--- src/rtl/feature_deserializer.sv ---
// Collects one quantized channel feature per cycle into a full GSR/ECG/EEG window
// and hands it to the classifier as a parallel array. A fill buffer plus an output buffer give double buffering.
`ifndef TOTAL_NUM_CHANNEL
`define TOTAL_NUM_CHANNEL 4
`endif
`ifndef CHANNEL_WIDTH
`define CHANNEL_WIDTH 2
`endif

module feature_deserializer #(
  parameter int NUM_CHANNEL   = `TOTAL_NUM_CHANNEL,
  parameter int CHANNEL_WIDTH = `CHANNEL_WIDTH
) (
  input  logic                     clk,
  input  logic                     rst,
  input  logic [CHANNEL_WIDTH-1:0] sin,
  input  logic                     sin_valid,
  output logic                     sin_ready,
  input  logic                     sin_last,
  output logic [CHANNEL_WIDTH-1:0] features [NUM_CHANNEL-1:0],
  output logic                     fin_valid,
  input  logic                     fin_ready,
  output logic                     frame_err
);

  localparam int IDX_W = (NUM_CHANNEL > 1) ? $clog2(NUM_CHANNEL) : 1;
  localparam logic [IDX_W-1:0] LAST_IDX = IDX_W'(NUM_CHANNEL - 1);

  // Handshakes: a sample moves when sin_valid && sin_ready; a window moves when fin_valid && fin_ready.
  logic [CHANNEL_WIDTH-1:0] fill_q [NUM_CHANNEL-1:0];
  logic [CHANNEL_WIDTH-1:0] out_q  [NUM_CHANNEL-1:0];
  logic [CHANNEL_WIDTH-1:0] out_d  [NUM_CHANNEL-1:0];
  logic [IDX_W-1:0]         idx_q, idx_d;
  logic                     pending_q, pending_d;
  logic                     fin_valid_q, fin_valid_d;
  logic                     frame_err_q;

  logic accept, at_last, normal, complete, ferr, out_hs, out_free;

  assign accept   = sin_valid && !pending_q;
  assign at_last  = (idx_q == LAST_IDX);
  assign normal   = accept && !sin_last && !at_last;
  assign complete = accept && sin_last && at_last;
  assign ferr     = accept && (sin_last != at_last);
  assign out_hs   = fin_valid_q && fin_ready;
  assign out_free = !fin_valid_q || fin_ready;

  always_comb begin
    idx_d       = idx_q;
    pending_d   = pending_q;
    fin_valid_d = fin_valid_q;
    out_d       = out_q;
    if (ferr || complete) begin
      idx_d = '0;
    end else if (normal) begin
      idx_d = idx_q + IDX_W'(1);
    end
    if (complete) begin
      if (out_free) begin
        // The completing sample bypasses the fill buffer straight into the output.
        out_d                  = fill_q;
        out_d[NUM_CHANNEL-1]   = sin;
        fin_valid_d            = 1'b1;
      end else begin
        pending_d = 1'b1;
      end
    end else if (out_hs) begin
      if (pending_q) begin
        out_d     = fill_q;
        pending_d = 1'b0;
      end else begin
        fin_valid_d = 1'b0;
      end
    end
  end

  always_ff @(posedge clk or negedge rst) begin
    if (!rst) begin
      idx_q       <= '0;
      pending_q   <= 1'b0;
      fin_valid_q <= 1'b0;
      frame_err_q <= 1'b0;
      for (int i = 0; i < NUM_CHANNEL; i++) out_q[i] <= '0;
    end else begin
      idx_q       <= idx_d;
      pending_q   <= pending_d;
      fin_valid_q <= fin_valid_d;
      frame_err_q <= ferr;
      out_q       <= out_d;
    end
  end

  // Fill contents are don't-care after reset, so no reset term here.
  always_ff @(posedge clk) begin
    if (normal || complete) fill_q[idx_q] <= sin;
  end

  assign sin_ready = !pending_q;
  assign features  = out_q;
  assign fin_valid = fin_valid_q;
  assign frame_err = frame_err_q;

endmodule
--- config.mk ---
export PLATFORM = ihp-sg13g2
export DESIGN_NAME = feature_deserializer
export DESIGN_NICKNAME = d
export VERILOG_FILES = /design/src/rtl/feature_deserializer.sv
export SDC_FILE = /design/constraint.sdc
export NUM_CORES = 1
export LEC_CHECK = 0
export BUFFER_PORTS_ARGS = -buffer_cell sg13g2_buf_2
export CELL_PAD_IN_SITES_DETAIL_PLACEMENT = 0
export CELL_PAD_IN_SITES_GLOBAL_PLACEMENT = 1
export CORE_MARGIN = 20
export CORE_UTILIZATION = 40
export CTS_CLUSTER_SIZE = 4
export DETAILED_ROUTE_END_ITERATION = 10
export HOLD_SLACK_MARGIN = 0.12
export PLACE_DENSITY_LB_ADDON = 0.12
export SLEW_MARGIN = 20
export SYNTH_ARGS = -nofsm -noshare
export SYNTH_HDL_FRONTEND = slang
export SYNTH_SLANG_ARGS = --single-unit
--- constraint.sdc ---
create_clock -name clk -period 1.04 [get_ports clk]
set_clock_uncertainty 0.1 [all_clocks]
set_input_delay 0.208 -clock clk [delete_from_list [all_inputs] [get_ports clk]]
set_output_delay 0.208 -clock clk [all_outputs]
set_load 0.01 [all_outputs]
# After elaboration in Yosys (flattened, before gate mapping)
# Index checks and enable logic that the tools add are counted.
word_totals:
  reg_bits: 21
  in_bits: 7
  word_cells: 57
classes:
  add_sub_neg: 1
  n_lt_le_gt_ge: 2
  n_eq_ne: 5
  n_mux: 16
  reduce_logical: 21
op_table:
  columns: ["operator", "n"]
  rows:
  - ["$mux W8", 4]
  - ["$bwmux W8", 1]
  - ["$logic_and A1 B1 Y1", 8]
  - ["$mux W1", 7]
  - ["$mux W2", 3]
  - ["$reduce_and A3 Y1", 2]
  - ["$reduce_bool A2 Y1", 3]
  - ["$demux W2 S2", 1]
  - ["$logic_not A1 Y1", 4]
  - ["$ne A2 B1 Y1 const B", 2]
  - ["$logic_or A1 B1 Y1", 3]
  - ["$lt A2 B3 Y1 const B", 1]
  - ["$add A2 B1 Y2 const B", 1]
  - ["$eq A2 B2 Y1 const B", 1]
  - ["$ge A2 B1 Y1 const B", 1]
  - ["$ne A2 B2 Y1 const B", 1]
  - ["$reduce_and A2 Y1", 1]
  - ["$ne A1 B1 Y1", 1]

# Depth between registers and ports, before layout
# Gate-level depths: netlist (run 1).
logic_depth:
  ltp_word: 6
  depth_mapped: 5
  depth_no_buf: 4

# Worst setup path after synthesis (run 1)
# OpenSTA, ideal clock, no wires.
synth_timing:
  path_type: "register to register"
  from: "register pending_q"
  to: "register fill_q[0] in the netlist's numbering"
  setup_time_ps: 122
  t_arrival_ps: 756
  required_ps: 818
  slack_ps: 63
  path_stages_with_launch: 5
  n_path_buf: 0
  cell_sequence: "dfrbpq_1 nand2b_2 nor3_2 nor2b_1 mux2_1"
synth_between:
  elab_chain_len: 5
  word_cells_on_any_way: 7
  classes_between: "reduce/logical (7)"
synth_rtl:
  columns: ["element", "line", "text"]
  rows:
  - ["start, declared", "34", "logic pending_q, pending_d;"]
  - ["start signal, assigned", "86", "pending_q <= pending_d;"]
  - ["$logic_not A1 Y1 (*)", "40", "assign accept = sin_valid && !pending_q;"]
  - ["$logic_and A1 B1 Y1 (*)", "40", null]
  - ["$logic_and A1 B1 Y1, on equally long branches (2 in series)", "42, 43", null]
  - ["$logic_or A1 B1 Y1 (*)", "95", "if (normal || complete) fill_q[idx_q] <= sin;"]
  - ["end signal, assigned by index", "95", null]
  - ["end, declared", "30", "logic [CHANNEL_WIDTH-1:0] fill_q [NUM_CHANNEL-1:0];"]
# Every way passes the cells marked *; elsewhere a longest branch is shown, timed or not.
# A chain may end at the register's enable or synchronous reset.

# Final worst setup path (run 1)
layout_timing:
  from: "register pending_q"
  to: "register fill_q[1] in the netlist's numbering"
# Same word-level chain as after synthesis.

==> flow_summary.ini, run 1 <==
[status]
status = complete, no violations

[clocking]
htree_levels = 2
clock_latency_ns = 0.20
cts-root-buf = buf_2
cts_sinks = 21
clk_pin_slew_ns = 0.07
cts_made_buffers = 5
cts_tree = built
clk_path_buf_depth = 2

[synthesis]
yosysWarningCount = 1
synth-seq-area-share_pct = 63.3
synth_cells = 70
syn_area_um2 = 1630
avgSynthCellArea_um2 = 23.2
ys_seq_elements = 21
yosysUniqueCellTypes = 20

[detailed_routing]
vias_per_cell = 5.18
wl_per_cell_um = 21.1
vias = 606
drc = 0
firstDrtPassIters = 4
antenna_left = 0
drt_iter0_drc = 21
finalWirelength_um = 2470

[power_and_ir_drop]
p_total_mw = 1.40
p_sw_share_pct = 14.5
power_density_nw_per_um2 = 683
intPower_mw = 1.20
power_switching_mw = 0.203
p_seq_share_pct = 76.7
power_frac_comb_pct = 3.1
leakage_nw = 122
irDropWorstVdd_mv = 3.88
p_clk_share_pct = 20.2

[sta]
fin_crit_sh_pct = 97.2
fmax_ghz = 0.989
hold_violations = 0
fin_crit_ns = 1.01
worst-slew-pin-transition_ns = 0.207
finalSetupViolCount = 0
fanout_violations = 0
drv_slew = 0
grt_setup_unrepaired = true
max-slew-margin-rel_pct = 91.7
setup_slack_ns = 0.0291
timing.hold.ws_ns = 0.138

[placed_design]
gp_congestion = 0.506
dp_hpwl_um = 1870
port_buffers = 17
dp_slack_ns = -0.00381
place_area_um2 = 1880

[critical_path]
crit_cells = 4
start_kind = flip-flop
worstPathMaxFanout = 5
end_kind = flip-flop
cp_top_family = simple AND/OR/NAND/NOR gates
worst-path-buf-inv = 0
regToRegSetupSlack_ns = 0.03
max_stage_delay_ns = 0.20
worstPathCellList = nand2b_2 -> nor3_2 -> nor2b_2 -> mux2_1
crit_required_ns = 1.03
cp.arrival_ns = 1.00
r2r_cells = 4
critPathSlowestCell = dfrbpq_2
path_class = reg -> reg

[global_route]
grt_overflow = 0
grt_util_all_layers_pct = 3.53
grt_max_degree = 9
grt_pass1_vias = 651
antenna_found_initial = 0
grt_first_pass_wirelength_um = 3890

[final_layout]
drive_gt1_share_pct = 29.1
utilization_pct = 53.5
antennaDiodeCount = 0
fillers = 217
nets = 123
syn_to_final_growth_pct = 26.0
finalInstanceArea_um2 = 2050

[worst_hold_path]
hold_path_class = in -> reg
min_delay_path_depth = 3

[die]
dieArea_um2 = 10800
tap_cells = 0
die_y_um = 104
start_util_pct = 42.4
io_pins = 18
dieWidth_um = 104
core_area_um2 = 3830
rows = 16

[flow_run]
cap_viol_max_count = 0
## synth_stat cells
| library cell | instances | area, µm² |
|---|---|---|
| nor2b_2 | 1 | 12.7 |
| nor3_1 | 1 | 9.07 |
| a21oi_1 | 1 | 9.07 |
| nor3_2 | 2 | 32.7 |
| nand2_1 | 5 | 36.3 |
| inv_1 | 6 | 32.7 |
| xor2_1 | 1 | 14.5 |
| dfrbpq_1 | 21 | 1030 |
| buf_8 | 1 | 23.6 |
| a221oi_1 | 2 | 29.0 |
| a22oi_1 | 1 | 10.8 |
| nand2b_2 | 1 | 14.5 |
| tiehi | 1 | 7.26 |
| nor2b_1 | 2 | 18.1 |
| a21o_1 | 2 | 25.4 |
| o21ai_1 | 1 | 9.07 |
| nand3_1 | 2 | 18.1 |
| nor4_1 | 1 | 10.9 |
| nor2_1 | 4 | 29.0 |
| mux2_1 | 14 | 254 |
## placed cells by master (no fill, tap or decap), types with 2 or more instances in the layout
master	instances
mux2_1	14
nor2b_2	2
nor2_1	4
inv_1	9
nand3_1	2
nor3_2	2
a21o_1	2
dfrbpq_1	18
buf_2	24
tiehi	8
buf_1	10
dlygate4sd3_1	4
dfrbpq_2	3
nand2_1	4
a221oi_1	2
## worst reg2reg max path, stage delays in order, from the launching register on
cell and delay [ns]:
dfrbpq_2 0.20, nand2b_2 0.15, nor3_2 0.12, nor2b_2 0.15
mux2_1 0.17
## final timing paths
path	from	end
max in group asynchronous	rst	features[0]$_DFFE_PN0P_
min in group asynchronous	rst	idx_q[0]$_DFFE_PN0P_
worst max-delay path	pending_q$_DFFE_PN0P_	fill_q[1]$_DFFE_PP_
worst min register to register	features[6]$_DFFE_PN0P_	features[6]$_DFFE_PN0P_
worst min-delay path	sin_last	frame_err$_DFF_PN0_
worst max register to register	pending_q$_DFFE_PN0P_	fill_q[1]$_DFFE_PP_
## sequential cells by signal, summed over array words and instances, names as in the netlist
register   flops
features       8
fill_q         8
idx_q          2
fin_valid      1
frame_err      1
pending_q      1
## area by class of cell
type                       instances  area (µm²)  share of cell area (%)
timing repair buffer              33         310                    15.1
multi-input combinational         41         552                    26.9
sequential                        21        1030                    50.5
tie                                8        58.1                    2.83
clock buffer                       5        45.4                    2.21
clock inverter                     3        16.3                   0.797
inverter                           6        32.7                    1.59
## cells by family after synthesis
kind of cell,count (synthesis),synth area share [%]
xor+xnor,1,0.893
mux,14,15.6
compound gates,7,5.13
buf+inv,7,3.46
flops,21,63.3
simple gates,19,11.2
other cells,1,0.446
## per-layer routing
layer | global-route usage (%) | vias to the layer above | routed length (µm)
Metal2 | 8.15 | 263 | 1210
Metal3 | 6.18 | 4 | 1240
Metal5 | 0 | - | 0
Metal4 | 0 | 0 | 20
Metal1 | - | 339 | -
## what timing repair did
action                                 CTS  global route
endpoints found under the hold margin    3             5
setup buffers                            1             2
resized for setup                        2             4
hold buffers                             3             1
pin swaps                                0             4
cloned                                   0             0
setup endpoints to repair                4            15
## stage by stage
stage	instances	setup TNS, ns
floorplan	77	0
global placement	103	0
detailed placement	103	-0.00472
CTS	115	0
global route	117	-0.101
finish	117	0
## power groups by stage
stage / Sequential (mW) / Clock, mW / Combinational [mW]
2_1_floorplan: 1.09 / 0 / 0.0115
3_3_place_gp: 1.09 / 0 / 0.0332
3_5_place_dp: 1.09 / 0 / 0.0334
6_report: 1.07 / 0.282 / 0.0434
5_1_grt: 1.07 / 0.321 / 0.0485
4_1_cts: 1.07 / 0.292 / 0.0404
Power figures use the tool's default switching activity.
==> inputs of run 2 (changes only) <==
Settings changed: BUFFER_PORTS_ARGS -buffer_cell sg13g2_buf_2 to -buffer_cell sg13g2_buf_4.
==> run 2 against run 1 <==
Against the previous run:
- wire length up 1.6%
- global-route usage increased by 0.16 points
- clock power decreased by 5%
- non-clock buffer count rose by 5
- critical path depth is 1 higher
- cell count increased by 4.3%
- first-iteration DRC count rose by 90%
- total power fell by 0.43%
- largest power group unchanged
- register-to-register slack improved by 0.02 ns
- via count rose by 1.2%
- flip-flop and latch count is the same
- clock-buffer cell count unchanged
==> flow_summary.ini, run 2 (synthesis gave the netlist of run 1 again) <==
[die]
io_pins = 18
dieArea_um2 = 10800
core_area_um2 = 3830
start_util_pct = 42.4
dieWidth_um = 104
rows = 16
tap_cells = 0
die_y_um = 104

[critical_path]
r2r_cells = 5
path_class = reg -> reg
reg2reg_to = fill_q[2]$_DFFE_PP_
max_stage_delay_ns = 0.20
worstPathCellList = nand2b_2 -> buf_1 -> nor4_2 -> buf_2 -> mux2_1
end_kind = flip-flop
cp.arrival_ns = 0.97
regToRegSetupSlack_ns = 0.05
start_kind = flip-flop
worstPathMaxFanout = 4
r2r_start = pending_q$_DFFE_PN0P_
critPathSlowestCell = dfrbpq_2
crit_required_ns = 1.02

[power_and_ir_drop]
irDropWorstVdd_mv = 4.79
power_frac_comb_pct = 3.7
p_seq_share_pct = 77.1
leakage_nw = 116
power_switching_mw = 0.190
p_clk_share_pct = 19.3
power_density_nw_per_um2 = 631
intPower_mw = 1.20
p_sw_share_pct = 13.6

[placed_design]
place_inst = 102
gp_congestion = 0.500
dp_slack_ns = -0.00847
place_area_um2 = 1970
port_buffers = 17
dp_hpwl_um = 1870

[sta]
fmax_ghz = 1.01
fin_crit_ns = 0.990
drv_slew = 0
fanout_violations = 0
fin_crit_sh_pct = 95.2
grt_setup_unrepaired = true
worst-slew-pin-transition_ns = 0.154
hold_violations = 0
finalSetupViolCount = 0
setup_slack_ns = 0.0495
timing.hold.ws_ns = 0.138
max-slew-margin-rel_pct = 93.8

[worst_hold_path]
hold_path.startpoint = sin_last
hold_path_class = in -> reg
hold-path-endpoint = frame_err$_DFF_PN0_
min_delay_path_depth = 3

[final_layout]
fin_cells = 122
drive_gt1_share_pct = 29.5
syn_to_final_growth_pct = 35.7
nets = 128
antennaDiodeCount = 0
finalInstanceArea_um2 = 2210
final_cell_mix = dfrbpq_1 (19), buf_4 (17), mux2_1 (14)
layout_commonest_cell = dfrbpq_1

[detailed_routing]
finalWirelength_um = 2510
vias_per_cell = 5.02
antenna_left = 0
wl_per_cell_um = 20.6
drt_iter0_drc = 40
firstDrtPassIters = 4
drc = 0
vias = 613

[clocking]
cts_made_buffers = 5
htree_levels = 2
clock_latency_ns = 0.19
cts_sinks = 21
cts_tree = built
cts-root-buf = buf_2
clk_path_buf_depth = 2
clk_pin_slew_ns = 0.06

[status]
status = complete, no violations

[flow_run]
cap_viol_max_count = 0

[global_route]
grt_overflow = 0
grt_pass1_vias = 658
grt_max_degree = 9
grt_util_all_layers_pct = 3.68
antenna_found_initial = 0
grt_first_pass_wirelength_um = 4150
==> run 2: changes by cell type in the layout (fill, tap and decap cells not counted) <==
| cell | before | now |
|---|---|---|
| dfrbpq_1 | 18 | 19 |
| dlygate4sd3_1 | 4 | 5 |
| buf_8 | 0 | 1 |
| buf_4 | 0 | 17 |
| buf_1 | 10 | 12 |
| nand2_2 | 1 | 2 |
| dfrbpq_2 | 3 | 2 |
| nand2_1 | 4 | 3 |
| buf_2 | 24 | 8 |
==> run 2: area by class of cell <==
| class | instances | area, µm² |
|---|---|---|
| Clock buffer | 5 | 45.4 |
| Clock inverter | 3 | 16.3 |
| Tie cell | 8 | 58.1 |
| Fill cell | 207 | 1630 |
| Sequential cell | 21 | 1030 |
| Inverter | 6 | 32.7 |
| Timing Repair Buffer | 38 | 466 |
| Multi-Input combinational cell | 41 | 555 |
==> run 2: worst max-delay path by stage <==
stage                     slack (ns)  cells past startpoint                  start                 endpoint
final                           0.05                      5  pending_q$_DFFE_PN0P_      fill_q[2]$_DFFE_PP_
after global placement        -0.004                      5               sin_last  features[7]$_DFFE_PN0P_
after floorplan                 0.06                      4  pending_q$_DFFE_PN0P_      fill_q[0]$_DFFE_PP_
after CTS                      0.007                      4   idx_q[0]$_DFFE_PN0P_  features[6]$_DFFE_PN0P_
after detailed placement      -0.008                      5               sin_last  features[7]$_DFFE_PN0P_
after global routing           -0.02                      6  pending_q$_DFFE_PN0P_     idx_q[1]$_DFFE_PN0P_
==> run 2: layer usage <==
| layer | wire [µm] | share of wire (%) | GRT usage (%) |
|---|---|---|---|
| Metal5 | 0 | 0 | 0 |
| Metal4 | 22 | 0.88 | 0 |
| Metal3 | 1170 | 47 | 6.18 |
| Metal2 | 1320 | 53 | 8.89 |
==> run 2: power groups by stage <==
stage / clock network, mW / registers [mW] / logic, mW
2_1_floorplan: 0 / 1.09 / 0.0115
3_3_place_gp: 0 / 1.09 / 0.0371
3_5_place_dp: 0 / 1.09 / 0.0377
4_1_cts: 0.283 / 1.07 / 0.0491
5_1_grt: 0.312 / 1.07 / 0.0564
6_report: 0.268 / 1.07 / 0.0511
==> run 2: through the flow <==
stage,power (mW),util [%],TNS [ns]
4_1_cts,1.40,55.1,0
6_report,1.39,57.6,0
5_1_grt,1.44,57.6,-0.109
2_1_floorplan,1.10,-,0
3_5_place_dp,1.13,51.4,-0.0323
3_3_place_gp,1.13,51.4,-0.00841
==> run 2: repair_timing <==
action                     CTS  global route
hold endpoints to repair    17             0
setup endpoints to repair    0            14
setup buffers                0             7
hold buffers                 5             0
resized for setup            0             7
==> run 2: worst max-delay path, delay by kind of cell (launching register included) <==
kind	cells	cell delay, ns
buffers and inverters	2	0.21
DFF	1	0.20
muxes	1	0.15
and+or+nand+nor	2	0.22
==> inputs of run 3 (changes only) <==
Settings changed: CORE_UTILIZATION 40 to 42, CTS_BUF_LIST from default to sg13g2_buf_2.
==> run 3 against run 2 <==
Against the previous run:
- register-to-register slack lost 0.02 ns
- hold slack gained 0.0056 ns
- first-iteration DRC count decreased by 48%
- critical path depth is 1 lower
- global-route usage is 0.18 points higher
- total power up 1.5%
- cell count is 1.6% lower
- clock-buffer cell count is the same
- fmax shrank 1.8%
- flip-flop and latch count is the same
==> flow_summary.ini, run 3 (synthesis gave the netlist of run 1 again) <==
[detailed_routing]
wl_per_cell_um = 22.9
drt_iter0_drc = 21
firstDrtPassIters = 3
finalWirelength_um = 2740
vias = 642
antenna_left = 0
vias_per_cell = 5.35
drc = 0

[global_route]
grt_pass1_vias = 685
grt_util_all_layers_pct = 3.86
grt_overflow = 0
grt_first_pass_wirelength_um = 4260
grt_max_degree = 9
antenna_found_initial = 0

[critical_path]
worstPathMaxFanout = 8
end_kind = flip-flop
r2r_start = pending_q$_DFFE_PN0P_
r2r_cells = 4
critPathSlowestCell = dfrbpq_2
setup.worst_path.end = features[4]$_DFFE_PN0P_
cp.arrival_ns = 0.99
regToRegSetupSlack_ns = 0.03
crit_required_ns = 1.02
start_kind = flip-flop
max_stage_delay_ns = 0.21
worstPathCellList = nand2b_2 -> nor3_2 -> nor2b_2 -> mux2_1
reg2reg_to = features[4]$_DFFE_PN0P_
cp-startpoint = pending_q$_DFFE_PN0P_
path_class = reg -> reg

[die]
core_area_um2 = 3510
rows = 15
io_pins = 18
die_y_um = 102
tap_cells = 0
dieWidth_um = 102
dieArea_um2 = 10400
start_util_pct = 46.3

[power_and_ir_drop]
irDropWorstVdd_mv = 3.33
power_density_nw_per_um2 = 650
leakage_nw = 95.9
p_total_mw = 1.41

[sta]
max-slew-margin-rel_pct = 91.4
worst-slew-pin-transition_ns = 0.215
finalSetupViolCount = 0
setup_slack_ns = 0.0311
fin_crit_ns = 1.01
fmax_ghz = 0.991
drv_slew = 0
grt_setup_unrepaired = true
fin_crit_sh_pct = 97.0
hold_violations = 0
fin_setup_tns_ns = 0
fanout_violations = 0

[clocking]
clk_pin_slew_ns = 0.08
cts_made_buffers = 5
clk_path_buf_depth = 2
htree_levels = 2
cts_tree = built
cts_sinks = 21
cts-root-buf = buf_2
clock_latency_ns = 0.21

[worst_hold_path]
hold_path_class = in -> reg
min_delay_path_depth = 3

[final_layout]
finalInstanceArea_um2 = 2180
antennaDiodeCount = 0
syn_to_final_growth_pct = 33.9
fin_cells = 120
drive_gt1_share_pct = 31.7
final_cell_mix = dfrbpq_1 (17), buf_4 (17), mux2_1 (14)
nets = 126

[placed_design]
dp_hpwl_um = 1970
port_buffers = 17
place_area_um2 = 1980
gp_congestion = 0.497
dp_slack_ns = -0.0109
place_inst = 103

[status]
status = complete, no violations

[flow_run]
cap_viol_max_count = 0
==> run 3: per-stage QoR <==
step           hold WS (ns)  util, %
2_1_floorplan         0.186        -
3_3_place_gp          0.202     56.3
3_5_place_dp          0.203     56.3
4_1_cts               0.118     60.6
5_1_grt               0.141     62.0
6_report              0.144     62.0
==> run 3: where the power goes <==
part,internal [mW],switching [mW]
Sequential,1.07,0.00367
Combinational,0.0275,0.0237
Clock,0.105,0.185
Total,1.20,0.213
==> run 3: area by class of cell <==
cell class                      count  area [µm²]
Multi-Input combinational cell     41         552
Fill cell                         184        1330
Inverter                            6        32.7
Sequential cell                    21        1040
Clock buffer                        5        45.4
Tie cell                            8        58.1
Timing Repair Buffer               36         437
Clock inverter                      3        16.3
==> run 3: worst min path at each step <==
stage	to	slack, ns	startpoint
after floorplan	features[6]$_DFFE_PN0P_	0.19	fill_q[6]$_DFFE_PP_
after global placement	features[7]$_DFFE_PN0P_	0.20	features[7]$_DFFE_PN0P_
after detailed placement	features[6]$_DFFE_PN0P_	0.20	features[6]$_DFFE_PN0P_
after CTS	frame_err$_DFF_PN0_	0.12	sin_valid
after global routing	frame_err$_DFF_PN0_	0.14	sin_last
final	frame_err$_DFF_PN0_	0.14	sin_last
==> run 3: repair_timing <==
action / in CTS / in global routing
hold buffers: 5 / 0
setup buffers: 0 / 4
hold endpoints to repair: 17 / 0
gates resized for setup: 2 / 7
setup endpoints to repair: 3 / 14
pin swaps: 0 / 2
==> run 3: routing by layer <==
layer / routed length [µm] / vias to the layer above / GRT usage [%]
Metal2: 1450 / 294 / 9.57
Metal5: 0 / - / 0
Metal3: 1280 / 2 / 6.29
Metal4: 13 / 0 / 0
Metal1: - / 346 / -
==> run 3: worst max-delay path, delay by kind of cell (launching register included) <==
kind	cells	cell delay, ns
flops	1	0.21
mux	1	0.16
simple gates	3	0.41
